<file path="config.mk">
export PLATFORM = ihp-sg13g2
export DESIGN_NAME = mult_pipe
export DESIGN_NICKNAME = d
export VERILOG_FILES = /design/src/rtl/mult_pkg.sv /design/src/rtl/pipe_stage.sv /design/src/rtl/pp_gen.sv /design/src/rtl/pp_reduction_approx2.sv /design/src/rtl/pp_reduction_exact.sv /design/src/rtl/mult_pipe.sv
export SDC_FILE = /design/constraint.sdc
export NUM_CORES = 1
export LEC_CHECK = 0
export ABC_AREA = 1
export BUFFER_PORTS_ARGS = -buffer_cell sg13g2_buf_4
export CORE_UTILIZATION = 35
export CTS_CLUSTER_DIAMETER = 50
export CTS_CLUSTER_SIZE = 6
export DETAILED_ROUTE_END_ITERATION = 6
export PLACE_DENSITY = 0.63
export SLEW_MARGIN = 10
export SYNTH_ARGS = -nofsm -noshare
export SYNTH_HDL_FRONTEND = slang
export SYNTH_SLANG_ARGS = --single-unit
</file>
<file path="constraint.sdc">
create_clock -name clk -period 2 [get_ports clk]
set_input_delay 0.2 -clock clk [delete_from_list [all_inputs] [get_ports clk]]
set_output_delay 0.2 -clock clk [all_outputs]
set_load 0.05 [all_outputs]
</file>
<file path="src/rtl/mult_pkg.sv">
// Shared definitions for the pipelined multiplier: per-beat mode encoding
// and the fixed input-to-output latency of the pipeline.
package mult_pkg;

    typedef enum logic {
        MODE_EXACT  = 1'b0,
        MODE_APPROX = 1'b1
    } mode_e;

    localparam int MULT_LATENCY = 3;

endpackage

</file>
<file path="src/rtl/pipe_stage.sv">
// One valid/ready register slice. The slice loads whenever it is empty or its
// current contents leave in the same cycle, so bubbles collapse and a full
// pipeline of slices still moves one beat per cycle.
module pipe_stage
    import mult_pkg::*;
#(
    parameter int WIDTH = 8
) (
    input  logic             clk,
    input  logic             rst_n,
    input  logic             in_valid,
    output logic             in_ready,
    input  logic [WIDTH-1:0] in_data,
    output logic             out_valid,
    input  logic             out_ready,
    output logic [WIDTH-1:0] out_data
);

    logic             valid_reg;
    logic [WIDTH-1:0] data_reg;

    // Ready depends only on our own valid bit and the downstream ready.
    assign in_ready  = !valid_reg || out_ready;
    assign out_valid = valid_reg;
    assign out_data  = data_reg;

    // Slice register: payload only changes on a real transfer so it holds while stalled.
    always_ff @(posedge clk) begin
        if (!rst_n) begin
            valid_reg <= 1'b0;
            data_reg  <= '0;
        end else if (in_ready) begin
            valid_reg <= in_valid;
            if (in_valid) begin
                data_reg <= in_data;
            end
        end
    end

endmodule

</file>
<file path="src/rtl/pp_gen.sv">
// Partial-product generator: row i is x gated by y[i], already shifted to its
// column weight, in a 2*Bitwidth wide field.
module pp_gen #(
    parameter int Bitwidth = 8
) (
    input  logic [Bitwidth-1:0]                   x,
    input  logic [Bitwidth-1:0]                   y,
    output logic [Bitwidth-1:0][2*Bitwidth-1:0]   rows
);

    generate
        for (genvar gi = 0; gi < Bitwidth; gi++) begin : g_row
            assign rows[gi] = {{Bitwidth{1'b0}}, x & {Bitwidth{y[gi]}}} << gi;
        end
    endgenerate

endmodule

</file>
<file path="src/rtl/pp_reduction_approx2.sv">
// Approximate (approx2) reduction: same even/odd row split as the exact tree,
// but rows within each group are merged with a carry-free OR instead of an
// adder. The final pp1 + (pp2 << 1) is still a true addition.
module pp_reduction_approx2 #(
    parameter int Bitwidth = 8
) (
    input  logic [Bitwidth-1:0][2*Bitwidth-1:0] rows,
    output logic [2*Bitwidth-1:0]               pp1,
    output logic [2*Bitwidth-1:0]               pp2
);

    logic [2*Bitwidth-1:0] odd_or;

    // Carry-free merge of even and odd rows.
    always_comb begin
        pp1    = '0;
        odd_or = '0;
        for (int i = 0; i < Bitwidth; i++) begin
            if ((i % 2) == 0) begin
                pp1 = pp1 | rows[i];
            end else begin
                odd_or = odd_or | rows[i];
            end
        end
        pp2 = odd_or >> 1;
    end

endmodule

</file>
<file path="src/rtl/pp_reduction_exact.sv">
// Exact reduction of the partial-product rows into two rows such that
// pp1 + (pp2 << 1) == x*y: even rows are summed into pp1, odd rows are summed
// and pre-shifted right by one (their bit 0 is always zero) into pp2.
module pp_reduction_exact #(
    parameter int Bitwidth = 8
) (
    input  logic [Bitwidth-1:0][2*Bitwidth-1:0] rows,
    output logic [2*Bitwidth-1:0]               pp1,
    output logic [2*Bitwidth-1:0]               pp2
);

    logic [2*Bitwidth-1:0] odd_sum;

    // Carry-propagating accumulation of even and odd rows.
    always_comb begin
        pp1     = '0;
        odd_sum = '0;
        for (int i = 0; i < Bitwidth; i++) begin
            if ((i % 2) == 0) begin
                pp1 = pp1 + rows[i];
            end else begin
                odd_sum = odd_sum + rows[i];
            end
        end
        pp2 = odd_sum >> 1;
    end

endmodule

</file>
<file path="src/rtl/mult_pipe.sv">
// Three-stage valid/ready multiplier. S1 captures operands, mode and tag; S2
// captures the two reduced rows chosen by the beat's mode; S3 captures the
// final sum pp1 + (pp2 << 1). Mode and tag travel with every beat.
module mult_pipe
    import mult_pkg::*;
#(
    parameter int Bitwidth = 8,
    parameter int TAG_W    = 4
) (
    input  logic                  clk,
    input  logic                  rst_n,
    input  logic                  in_valid,
    output logic                  in_ready,
    input  logic [Bitwidth-1:0]   x,
    input  logic [Bitwidth-1:0]   y,
    input  logic                  mode,
    input  logic [TAG_W-1:0]      in_tag,
    output logic                  out_valid,
    input  logic                  out_ready,
    output logic [2*Bitwidth-1:0] res,
    output logic [TAG_W-1:0]      out_tag,
    output logic                  out_mode
);

    localparam int PW   = 2 * Bitwidth;
    localparam int S1_W = 2 * Bitwidth + 1 + TAG_W;
    localparam int S2_W = 2 * PW + 1 + TAG_W;
    localparam int S3_W = PW + 1 + TAG_W;

    // ---------------- S1: operands ----------------
    logic                s1_valid;
    logic                s2_ready;
    logic [S1_W-1:0]     s1_data;
    logic                s1_mode;
    logic [TAG_W-1:0]    s1_tag;
    logic [Bitwidth-1:0] s1_x;
    logic [Bitwidth-1:0] s1_y;

    pipe_stage #(.WIDTH(S1_W)) u_s1 (
        .clk       (clk),
        .rst_n     (rst_n),
        .in_valid  (in_valid),
        .in_ready  (in_ready),
        .in_data   ({mode, in_tag, x, y}),
        .out_valid (s1_valid),
        .out_ready (s2_ready),
        .out_data  (s1_data)
    );

    assign s1_mode = s1_data[S1_W-1];
    assign s1_tag  = s1_data[S1_W-2 -: TAG_W];
    assign s1_x    = s1_data[2*Bitwidth-1:Bitwidth];
    assign s1_y    = s1_data[Bitwidth-1:0];

    // ---------------- S2: reduced rows ----------------
    logic [Bitwidth-1:0][PW-1:0] rows;
    logic [PW-1:0]               exact_pp1;
    logic [PW-1:0]               exact_pp2;
    logic [PW-1:0]               approx_pp1;
    logic [PW-1:0]               approx_pp2;
    logic [PW-1:0]               pp1_sel;
    logic [PW-1:0]               pp2_sel;
    logic                        s2_valid;
    logic                        s3_ready;
    logic [S2_W-1:0]             s2_data;
    logic                        s2_mode;
    logic [TAG_W-1:0]            s2_tag;
    logic [PW-1:0]               s2_pp1;
    logic [PW-1:0]               s2_pp2;

    pp_gen #(.Bitwidth(Bitwidth)) u_pp_gen (
        .x    (s1_x),
        .y    (s1_y),
        .rows (rows)
    );

    pp_reduction_exact #(.Bitwidth(Bitwidth)) u_red_exact (
        .rows (rows),
        .pp1  (exact_pp1),
        .pp2  (exact_pp2)
    );

    pp_reduction_approx2 #(.Bitwidth(Bitwidth)) u_red_approx (
        .rows (rows),
        .pp1  (approx_pp1),
        .pp2  (approx_pp2)
    );

    // Each beat picks its own reduction tree, so modes never bleed across beats.
    assign pp1_sel = (mode_e'(s1_mode) == MODE_APPROX) ? approx_pp1 : exact_pp1;
    assign pp2_sel = (mode_e'(s1_mode) == MODE_APPROX) ? approx_pp2 : exact_pp2;

    pipe_stage #(.WIDTH(S2_W)) u_s2 (
        .clk       (clk),
        .rst_n     (rst_n),
        .in_valid  (s1_valid),
        .in_ready  (s2_ready),
        .in_data   ({s1_mode, s1_tag, pp1_sel, pp2_sel}),
        .out_valid (s2_valid),
        .out_ready (s3_ready),
        .out_data  (s2_data)
    );

    assign s2_mode = s2_data[S2_W-1];
    assign s2_tag  = s2_data[S2_W-2 -: TAG_W];
    assign s2_pp1  = s2_data[2*PW-1:PW];
    assign s2_pp2  = s2_data[PW-1:0];

    // ---------------- S3: final sum ----------------
    logic [PW-1:0]   sum;
    logic [S3_W-1:0] s3_data;

    // Sum is evaluated in PW bits, so anything above 2*Bitwidth is dropped.
    assign sum = s2_pp1 + (s2_pp2 << 1);

    pipe_stage #(.WIDTH(S3_W)) u_s3 (
        .clk       (clk),
        .rst_n     (rst_n),
        .in_valid  (s2_valid),
        .in_ready  (s3_ready),
        .in_data   ({s2_mode, s2_tag, sum}),
        .out_valid (out_valid),
        .out_ready (out_ready),
        .out_data  (s3_data)
    );

    assign out_mode = s3_data[S3_W-1];
    assign out_tag  = s3_data[S3_W-2 -: TAG_W];
    assign res      = s3_data[PW-1:0];

endmodule
</file>
==> impl_metrics.toml, run 1 <==
[outcome]
violations = "fanout limit, setup timing"
run_status = "finished with violations"

[global_route]
gr-usage-all-layers_pct = 6.75
maximum_number_of_pins_on_one_net_before_global_route_repair = 17
grt_pass1_vias = 5958
global_route_wire_length_before_repair_microns = 35200
grt_remaining_overflow = 0
antenna_found_initial = 0

[place]
detailed_place.area_sq_um = 12600
place.port_buffers = 47
place_worst_setup_slack_ns = -0.209
numPlacedInstances = 1079
post_detail_place_hpwl_microns = 16400
gpl.final_weighted_congestion = 0.503

[clock_tree]
number_of_buffers_created_by_cts = 17
cts_tree = "built"
clock_sink_count = 80
hold_buffers = 0
clk-insertion-delay-late_ns = 0.31
max-clock-path-buffers = 2
clk_pin_slew_ns = 0.03
cts-root-buf = "buf_8"
total_number_of_h_tree_levels = 4

[sta]
max_freq_mhz = 440
maxSlewHeadroom_pct = 90.8
setup_ws_final_ns = -0.272
fanout_violations = 1
totalNegativeSetupSlack_ns = -2.70
holdWs_ns = 0.0955
layout_min_cycle_time_ns = 2.27
setup_repair_after_global_routing_missed_its_margin = "true"
maxSlewViolCount = 0
finalSetupViolCount = 15
fin_crit_sh_pct = 114
least_margin_pin_slew_ns = 0.230
fin_worst_skew_ns = 0.0143
finalHoldViolations = 0

[worst_setup_path]
critical_path_arrival_ns = 2.45
cp.required_ns = 2.18
critical_path.startpoint_type = "register"
category_of_the_critical_setup_timing_path = "reg2reg"
worst_path_largest_cell_delay_ns = 0.20
cp_max_fo = 3
crit_slowest_cell = "xor2_1"
critPathCaptureType = "register"
critical_path.most_common_cell = "nand2_2"

[finish]
antenna-diode-count = 0
utilization_after_layout_pct = 47.8
post_layout_cell_count = 1167
seq_area_sq_um = 3940
final_std_cell_area_no_fill_sq_um = 14200
area_growth_syn_to_layout_pct = 32.5
finish.net_count = 1179
multi_input_area_sq_um = 5700
layout-drive-gt1-share_pct = 17.5
filler_cell_count_in_the_final_layout = 1848

[floorplan]
floorplan.die.width_microns = 210
fp.dieH_microns = 210
taps = 0
floorplan.core_area_sq_um = 29600
floorplan.die_area_sq_um = 44000
start_util_pct = 36.1
placement_rows = 45
num_ports = 48

[pwr]
vdd.ir_drop.worst_v = 0.0213
powerDensity_nw_per_um2 = 333
power.leakage_nw = 1040
power.total_mw = 4.73

[routing]
drt-vias-per-instance = 4.99
metal4_routed_wirelength_microns = 691
wire_per_inst_microns = 18.4
route.vias.total = 5824
drc_errors = 0
antenna_violating_nets_post_route = 0
detailedRoute.firstPassIterationCount = 4
routed_wirelength_microns = 21500
drt_iter0_drc = 311
metal3WireLength_microns = 9660
wl_metal2_microns = 11100

[yosys]
post_synth_instance_area_sq_um = 10700
synth.area.top_cells = "dfrbpq_1, nand2_1, a21oi_1"
post-synth-top-area-cell = "dfrbpq_1"
syn-mean-instance-area_sq_um = 13.1
synth.yosys.seq_area_share_pct = 36.6
syn-instance-count = 814
synth_largest_type_area_fraction_pct = 36.6
yosysWarnings = 1
postSynthRegisterBits = 80
yosys.cell_types.count = 31

[hold_path]
hold_path.class = "in2reg"

[job]
max_cap_viol_count = 0
## repair_timing
item | 4_1_cts | 5_1_grt
endpoints found under the setup margin | 13 | 22
pin swaps | 31 | 46
setup buffers | 64 | 14
resized for setup | 22 | 46
## state kept, by name, indices dropped and copies added (netlist names)
register	cells
u_s1.out_valid	1
u_s2.out_valid	1
u_s1.out_data	21
u_s3.out_valid	1
u_s2.out_data	35
u_s3.out_data	21
## cell usage in the layout (no fill, tap or decap), types with 3 or more instances in the layout
cell,n
buf_1,228
nand2_1,130
a21oi_1,103
o21ai_1,92
inv_1,83
tiehi,80
dfrbpq_1,69
nand2_2,67
buf_4,48
nor2_1,42
nand3_1,39
xnor2_1,28
xor2_1,27
buf_2,18
nand2b_1,16
buf_16,16
a21oi_2,12
dfrbpq_2,11
nor2b_1,10
buf_8,9
nor2b_2,7
nor2_2,6
nand4_1,4
and2_1,4
inv_2,3
inv_4,3
nor3_1,3
## critical path, delay by kind of cell (launching register included)
family | cells | cell delay [ns]
simple gates | 22 | 1.46
xor+xnor | 2 | 0.34
flops | 1 | 0.19
buf+inv | 1 | 0.07
compound gates | 1 | 0.05
## per-layer routing
metal   GRT usage, %  share of wire (%)
Metal2          16.2                 52
Metal3          11.2                 45
Metal4         0.140                3.2
Metal5             0                  0
## worst paths after layout
check                     from  cells after the start                 to  slack (ns)
max reg2reg  u_s1.out_data[10]                     26  u_s2.out_data[13]       -0.27
min                      rst_n                      3   u_s3.out_data[4]         0.1
min reg2reg  u_s3.out_data[17]                      2  u_s3.out_data[17]        0.29
max          u_s1.out_data[10]                     26  u_s2.out_data[13]       -0.27
## final cells by class
type	count	area share, %
tie cells	80	4.09
repair buffers	287	18.3
inverters	89	3.57
multi-input cells	599	40.2
flip-flops and latches	80	27.8
clock buffers	32	6.05
## kinds of logic after synthesis
kind of cell | Yosys count | share of synthesized area, %
AO/OA/AOI/OAI | 210 | 18.0
XOR/XNOR | 55 | 7.46
buffers and inverters | 134 | 11.8
flip-flops | 80 | 36.6
other | 1 | 0.0678
AND/OR/NAND/NOR | 334 | 26.0
## synthesized netlist by cell type, drive strengths merged
library cell  instances
nand2b               16
nand4                 4
nor2b                17
o21ai                92
nand3                39
nand3b                2
inv                  89
a221oi                1
xor2                 27
and2                  4
dfrbpq               80
a21oi               115
nand2               197
nor3                  5
nor4                  1
buf                  45
xnor2                28
tiehi                 1
or2                   1
a21o                  2
nor2                 48
## report_power, final
part / total, mW / internal, mW / switching (mW)
sequential: 2.33 / 2.28 / 0.0448
clock: 1.83 / 1.28 / 0.552
combinational: 0.569 / 0.238 / 0.331
total: 4.73 / 3.80 / 0.928
Power figures use the tool's default switching activity.
==> run 2: changes to the inputs <==
--- a/config.mk
+++ b/config.mk
@@ -7,11 +7,13 @@
 export LEC_CHECK = 0
 export ABC_AREA = 1
 export BUFFER_PORTS_ARGS = -buffer_cell sg13g2_buf_4
+export CELL_PAD_IN_SITES_DETAIL_PLACEMENT = 0
+export CELL_PAD_IN_SITES_GLOBAL_PLACEMENT = 1
 export CORE_UTILIZATION = 35
 export CTS_CLUSTER_DIAMETER = 50
 export CTS_CLUSTER_SIZE = 6
 export DETAILED_ROUTE_END_ITERATION = 6
-export PLACE_DENSITY = 0.63
+export PLACE_DENSITY = 0.76
 export SLEW_MARGIN = 10
 export SYNTH_ARGS = -nofsm -noshare
 export SYNTH_HDL_FRONTEND = slang
==> run 2 against run 1 <==
  * The flow still finishes with violations (fanout limit, setup timing)
  * Worst hold slack worse by 0.014 ns
  * Sequential cell count stayed put
  * Highest routed layer unchanged
  * Clock power hardly changed
  * Clock skew down 0.0029 ns
  * Critical path type unchanged
  * Maximum frequency is 2.5% lower
  * Design area rose by 1.7%
==> impl_metrics.toml, run 2 (synthesis results as in run 1) <==
[outcome]
run_status = "finished with violations"
violations = "fanout limit, setup timing"

[clock_tree]
cts_tree = "built"
total_number_of_h_tree_levels = 4
cts-root-buf = "buf_8"
max-clock-path-buffers = 2
number_of_buffers_created_by_cts = 17
clk-insertion-delay-late_ns = 0.31
clk_pin_slew_ns = 0.03
hold_buffers = 0
clock_sink_count = 80

[place]
gpl.final_weighted_congestion = 0.496
place_worst_setup_slack_ns = -0.251
place.port_buffers = 47
post_detail_place_hpwl_microns = 17000

[sta]
fin_crit_sh_pct = 117
least_margin_pin_slew_ns = 0.232
maxSlewViolCount = 0
fin_worst_skew_ns = 0.0115
maxSlewHeadroom_pct = 90.8
setup_ws_final_ns = -0.330
fanout_violations = 1
finalHoldViolations = 0
max_freq_mhz = 429
finalSetupViolCount = 15
setup_repair_after_global_routing_missed_its_margin = "true"
layout_min_cycle_time_ns = 2.33

[hold_path]
hold_path.class = "in2reg"

[floorplan]
floorplan.die.width_microns = 210
fp.dieH_microns = 210
floorplan.core_area_sq_um = 29600
floorplan.die_area_sq_um = 44000
num_ports = 48
taps = 0
start_util_pct = 36.1
placement_rows = 45

[worst_setup_path]
critical_path.most_common_cell = "nand2_2"
path_buf_inv = 3
cp.required_ns = 2.18
critical_path.startpoint_type = "register"
critPathCaptureType = "register"
cp_max_fo = 3
worst_path_largest_cell_delay_ns = 0.21
critical_path.top_delay_family = "simple AND/OR/NAND/NOR gates"
category_of_the_critical_setup_timing_path = "reg2reg"
critical_path_arrival_ns = 2.51
crit_slowest_cell = "xor2_1"

[finish]
final_common_cell = "buf_1"
layout-drive-gt1-share_pct = 17.6
filler_cell_count_in_the_final_layout = 1849
layout.cells.most_common_list = "buf_1, nand2_1, a21oi_1"
seq_area_sq_um = 3940
area_growth_syn_to_layout_pct = 34.8
multi_input_area_sq_um = 5730
finish.net_count = 1218
antenna-diode-count = 0
utilization_after_layout_pct = 48.7
largest_register_ffs = 35

[job]
max_cap_viol_count = 0

[routing]
antenna_violating_nets_post_route = 0
routed_wirelength_microns = 23200
wire_per_inst_microns = 19.2
metal4_routed_wirelength_microns = 888
route.vias.total = 6133
drt-vias-per-instance = 5.09
drt_iter0_drc = 365
drc_errors = 0
wl_metal2_microns = 12300
metal3WireLength_microns = 9970
detailedRoute.firstPassIterationCount = 4

[pwr]
combinational_cell_fraction_of_total_power_pct = 11.9
power.share.switching_pct = 19.6
powerDensity_nw_per_um2 = 327
p_sw_uw = 923
internal_power_component_mw = 3.79
power_frac_clock_pct = 38.7
p_seq_share_pct = 49.4
vdd.ir_drop.worst_v = 0.0118
power.leakage_nw = 1020

[global_route]
antenna_found_initial = 0
grt_pass1_vias = 6176
maximum_number_of_pins_on_one_net_before_global_route_repair = 17
global_route_wire_length_before_repair_microns = 37400
gr-usage-all-layers_pct = 7.26
grt_remaining_overflow = 0
-- run 2: worst reg2reg max path: cells and delay by family (launching register included) --
family,cells,stage delay (ns)
compound gates,2,0.13
simple gates,22,1.25
buf+inv,3,0.29
xor+xnor,2,0.37
flops,1,0.20
-- run 2: per-layer routing --
metal   share of wire (%)  GRT usage [%]  vias up
Metal1                  -              -     3368
Metal2                 53           18.3     2626
Metal3                 43           11.2      139
Metal4                3.8          0.320        0
Metal5                  0              0        -
-- run 2: area by class of cell --
| class | instances | share of cell area [%] |
|---|---|---|
| multi-input cells | 599 | 39.7 |
| flip-flops and latches | 80 | 27.3 |
| repair buffers | 326 | 19.5 |
| clock buffers | 32 | 5.95 |
| tie cells | 80 | 4.02 |
| inverters | 89 | 3.50 |
-- run 2: worst paths after layout --
check                         start  slack [ns]  depth (start not counted)                end
hold reg to reg   u_s2.out_data[36]        0.30                          2  u_s3.out_data[20]
setup reg to reg  u_s1.out_data[10]       -0.33                         29  u_s2.out_data[11]
hold / removal                rst_n        0.08                          3     u_s3.out_valid
setup / recovery  u_s1.out_data[10]       -0.33                         29  u_s2.out_data[11]
-- run 2: power groups by stage --
stage / registers, mW / logic [mW] / clock network (mW)
6_report: 2.33 / 0.563 / 1.82
5_1_grt: 2.34 / 0.625 / 1.93
2_1_floorplan: 2.36 / 0.358 / 0
3_3_place_gp: 2.34 / 0.510 / 0
4_1_cts: 2.33 / 0.537 / 1.86
3_5_place_dp: 2.34 / 0.513 / 0
-- run 2: stage by stage --
step                      TNS [ns]  total power [mW]  hold slack (ns)  cells  cell area (sq um)
final                        -3.67              4.71           0.0819   1206              14400
after global routing         -6.70              4.89           0.0483   1206              14400
after CTS                    -1.65              4.72           0.0465   1211              14300
after detailed placement     -1.93              2.86            0.284   1069              12500
after global placement       -1.47              2.85            0.284   1069              12500
after floorplan            -0.0943              2.72            0.268    893              11300
-- run 2: repair_timing --
action                     CTS  global route
pin swaps                   37            41
setup buffers              111            29
gates resized for setup     31            47
setup endpoints to repair   14            28
==> run 3: changes to the inputs <==
--- a/config.mk
+++ b/config.mk
@@ -11,9 +11,10 @@
 export CELL_PAD_IN_SITES_GLOBAL_PLACEMENT = 1
 export CORE_UTILIZATION = 35
 export CTS_CLUSTER_DIAMETER = 50
-export CTS_CLUSTER_SIZE = 6
+export CTS_CLUSTER_SIZE = 7
 export DETAILED_ROUTE_END_ITERATION = 6
 export PLACE_DENSITY = 0.76
+export REMOVE_ABC_BUFFERS = 1
 export SLEW_MARGIN = 10
 export SYNTH_ARGS = -nofsm -noshare
 export SYNTH_HDL_FRONTEND = slang
==> run 3 against run 2 <==
  * The run still ends with fanout limit, setup timing unresolved
  * Design area decreased by 2.8%
  * Routed wire length decreased by 9.4%
  * Die area unchanged
  * Sequential cell count unchanged
  * First-iteration DRC count shrank 48%
==> impl_metrics.toml, run 3 (synthesis results as in run 1) <==
[routing]
drt_iter0_drc = 188
routed_wirelength_microns = 21000
drc_errors = 0
route.vias.total = 5696
detailedRoute.firstPassIterationCount = 4
drt-vias-per-instance = 4.92
antenna_violating_nets_post_route = 0
wire_per_inst_microns = 18.1

[clock_tree]
number_of_buffers_created_by_cts = 17
clock_sink_count = 80
cts_tree = "built"
max-clock-path-buffers = 2
clk_pin_slew_ns = 0.03
total_number_of_h_tree_levels = 4
clk-insertion-delay-late_ns = 0.30
cts-root-buf = "buf_8"

[sta]
setup_repair_after_global_routing_missed_its_margin = "true"
least_margin_pin_slew_ns = 0.302
totalNegativeSetupSlack_ns = -1.68
maxSlewHeadroom_pct = 87.9
fanout_violations = 1
layout_min_cycle_time_ns = 2.20
finalHoldViolations = 0
finalSetupViolCount = 13
fin_crit_sh_pct = 110
max_freq_mhz = 454
setup_ws_final_ns = -0.202
fin_worst_skew_ns = 0.00598
maxSlewViolCount = 0
holdWs_ns = 0.0806

[worst_setup_path]
category_of_the_critical_setup_timing_path = "reg2reg"
cp.required_ns = 2.18
critical_path.most_common_cell = "nand2_2"
worst_path_largest_cell_delay_ns = 0.21
cp_max_fo = 3
critical_path_arrival_ns = 2.38
critPathCaptureType = "register"
critical_path.startpoint_type = "register"
crit_slowest_cell = "dfrbpq_2"

[outcome]
run_status = "finished with violations"
violations = "fanout limit, setup timing"

[floorplan]
start_util_pct = 36.1
taps = 0
floorplan.core_area_sq_um = 29600
floorplan.die.width_microns = 210
fp.dieH_microns = 210
num_ports = 48
floorplan.die_area_sq_um = 44000
placement_rows = 45

[finish]
finish.net_count = 1184
largest_register_ffs = 35
layout.cells.most_common_list = "buf_1, nand2_1, a21oi_1"
area_growth_syn_to_layout_pct = 31.0
antenna-diode-count = 0
final_std_cell_area_no_fill_sq_um = 14000
final_common_cell = "buf_1"
post_layout_cell_count = 1157
layout-drive-gt1-share_pct = 17.6

[global_route]
grt_pass1_vias = 5769
antenna_found_initial = 0
maximum_number_of_pins_on_one_net_before_global_route_repair = 17
grt_remaining_overflow = 0
global_route_wire_length_before_repair_microns = 33900
gr-usage-all-layers_pct = 6.55

[place]
numPlacedInstances = 1075
gpl.final_weighted_congestion = 0.489
place.port_buffers = 47
post_detail_place_hpwl_microns = 16200
detailed_place.area_sq_um = 12500

[hold_path]
hold_path.class = "in2reg"

[pwr]
vdd.ir_drop.worst_v = 0.0113
powerDensity_nw_per_um2 = 326
power.leakage_nw = 1040

[job]
max_cap_viol_count = 0
run 3: changes by cell type in the layout (fill, tap and decap cells not counted), sizes merged:
cell | before | now
buf | 358 | 309
run 3: final cells by class:
class	instances	area [sq um]
Clock buffer	17	749
Tie cell	80	581
Multi-Input combinational cell	599	5710
Fill cell	1874	15600
Sequential cell	80	3940
Inverter	89	506
Timing Repair Buffer	292	2530
run 3: where the power goes:
group          internal, mW  switching [mW]  total [mW]
clock                  1.20           0.508        1.71
sequential             2.28          0.0461        2.33
combinational         0.219           0.319       0.538
total                  3.70           0.874        4.57
run 3: layer usage:
layer	part of all wire [%]	vias to the layer above	wire length, microns	track usage, %
Metal1	-	3286	-	-
Metal2	54	2357	11400	15.8
Metal3	44	53	9310	10.8
Metal4	1.2	0	261	0.0700
Metal5	0	-	0	0
run 3: repair_timing:
action / CTS / global route
gates resized for setup: 20 / 61
setup endpoints to repair: 14 / 23
setup buffers: 57 / 29
hold buffers: 0 / 0
pin swaps: 21 / 40
run 3: path summary, 6_finish.rpt:
path	depth (start not counted)	startpoint	slack, ns	end
hold reg to reg	2	u_s3.out_data[18]	0.29	u_s3.out_data[18]
hold / removal	3	rst_n	0.08	u_s1.out_data[10]
setup reg to reg	26	u_s1.out_data[10]	-0.20	u_s2.out_data[11]
setup / recovery	26	u_s1.out_data[10]	-0.20	u_s2.out_data[11]
run 3: through the flow:
| step | utilization (%) | worst slack, ns | total power [mW] |
|---|---|---|---|
| floorplan | - | -0.268 | 2.63 |
| global placement | 42.2 | -0.121 | 2.84 |
| detailed placement | 42.2 | -0.169 | 2.84 |
| CTS | 46.3 | -0.0543 | 4.60 |
| global route | 47.3 | -0.425 | 4.76 |
| finish | 47.3 | -0.202 | 4.57 |
run 3: critical path, delay by kind of cell (launching register included):
family	cells	cell delay, ns
buffers and inverters	4	0.37
flip-flops	1	0.21
AO/OA/AOI/OAI	2	0.11
AND/OR/NAND/NOR	17	1.05
XOR/XNOR	3	0.35
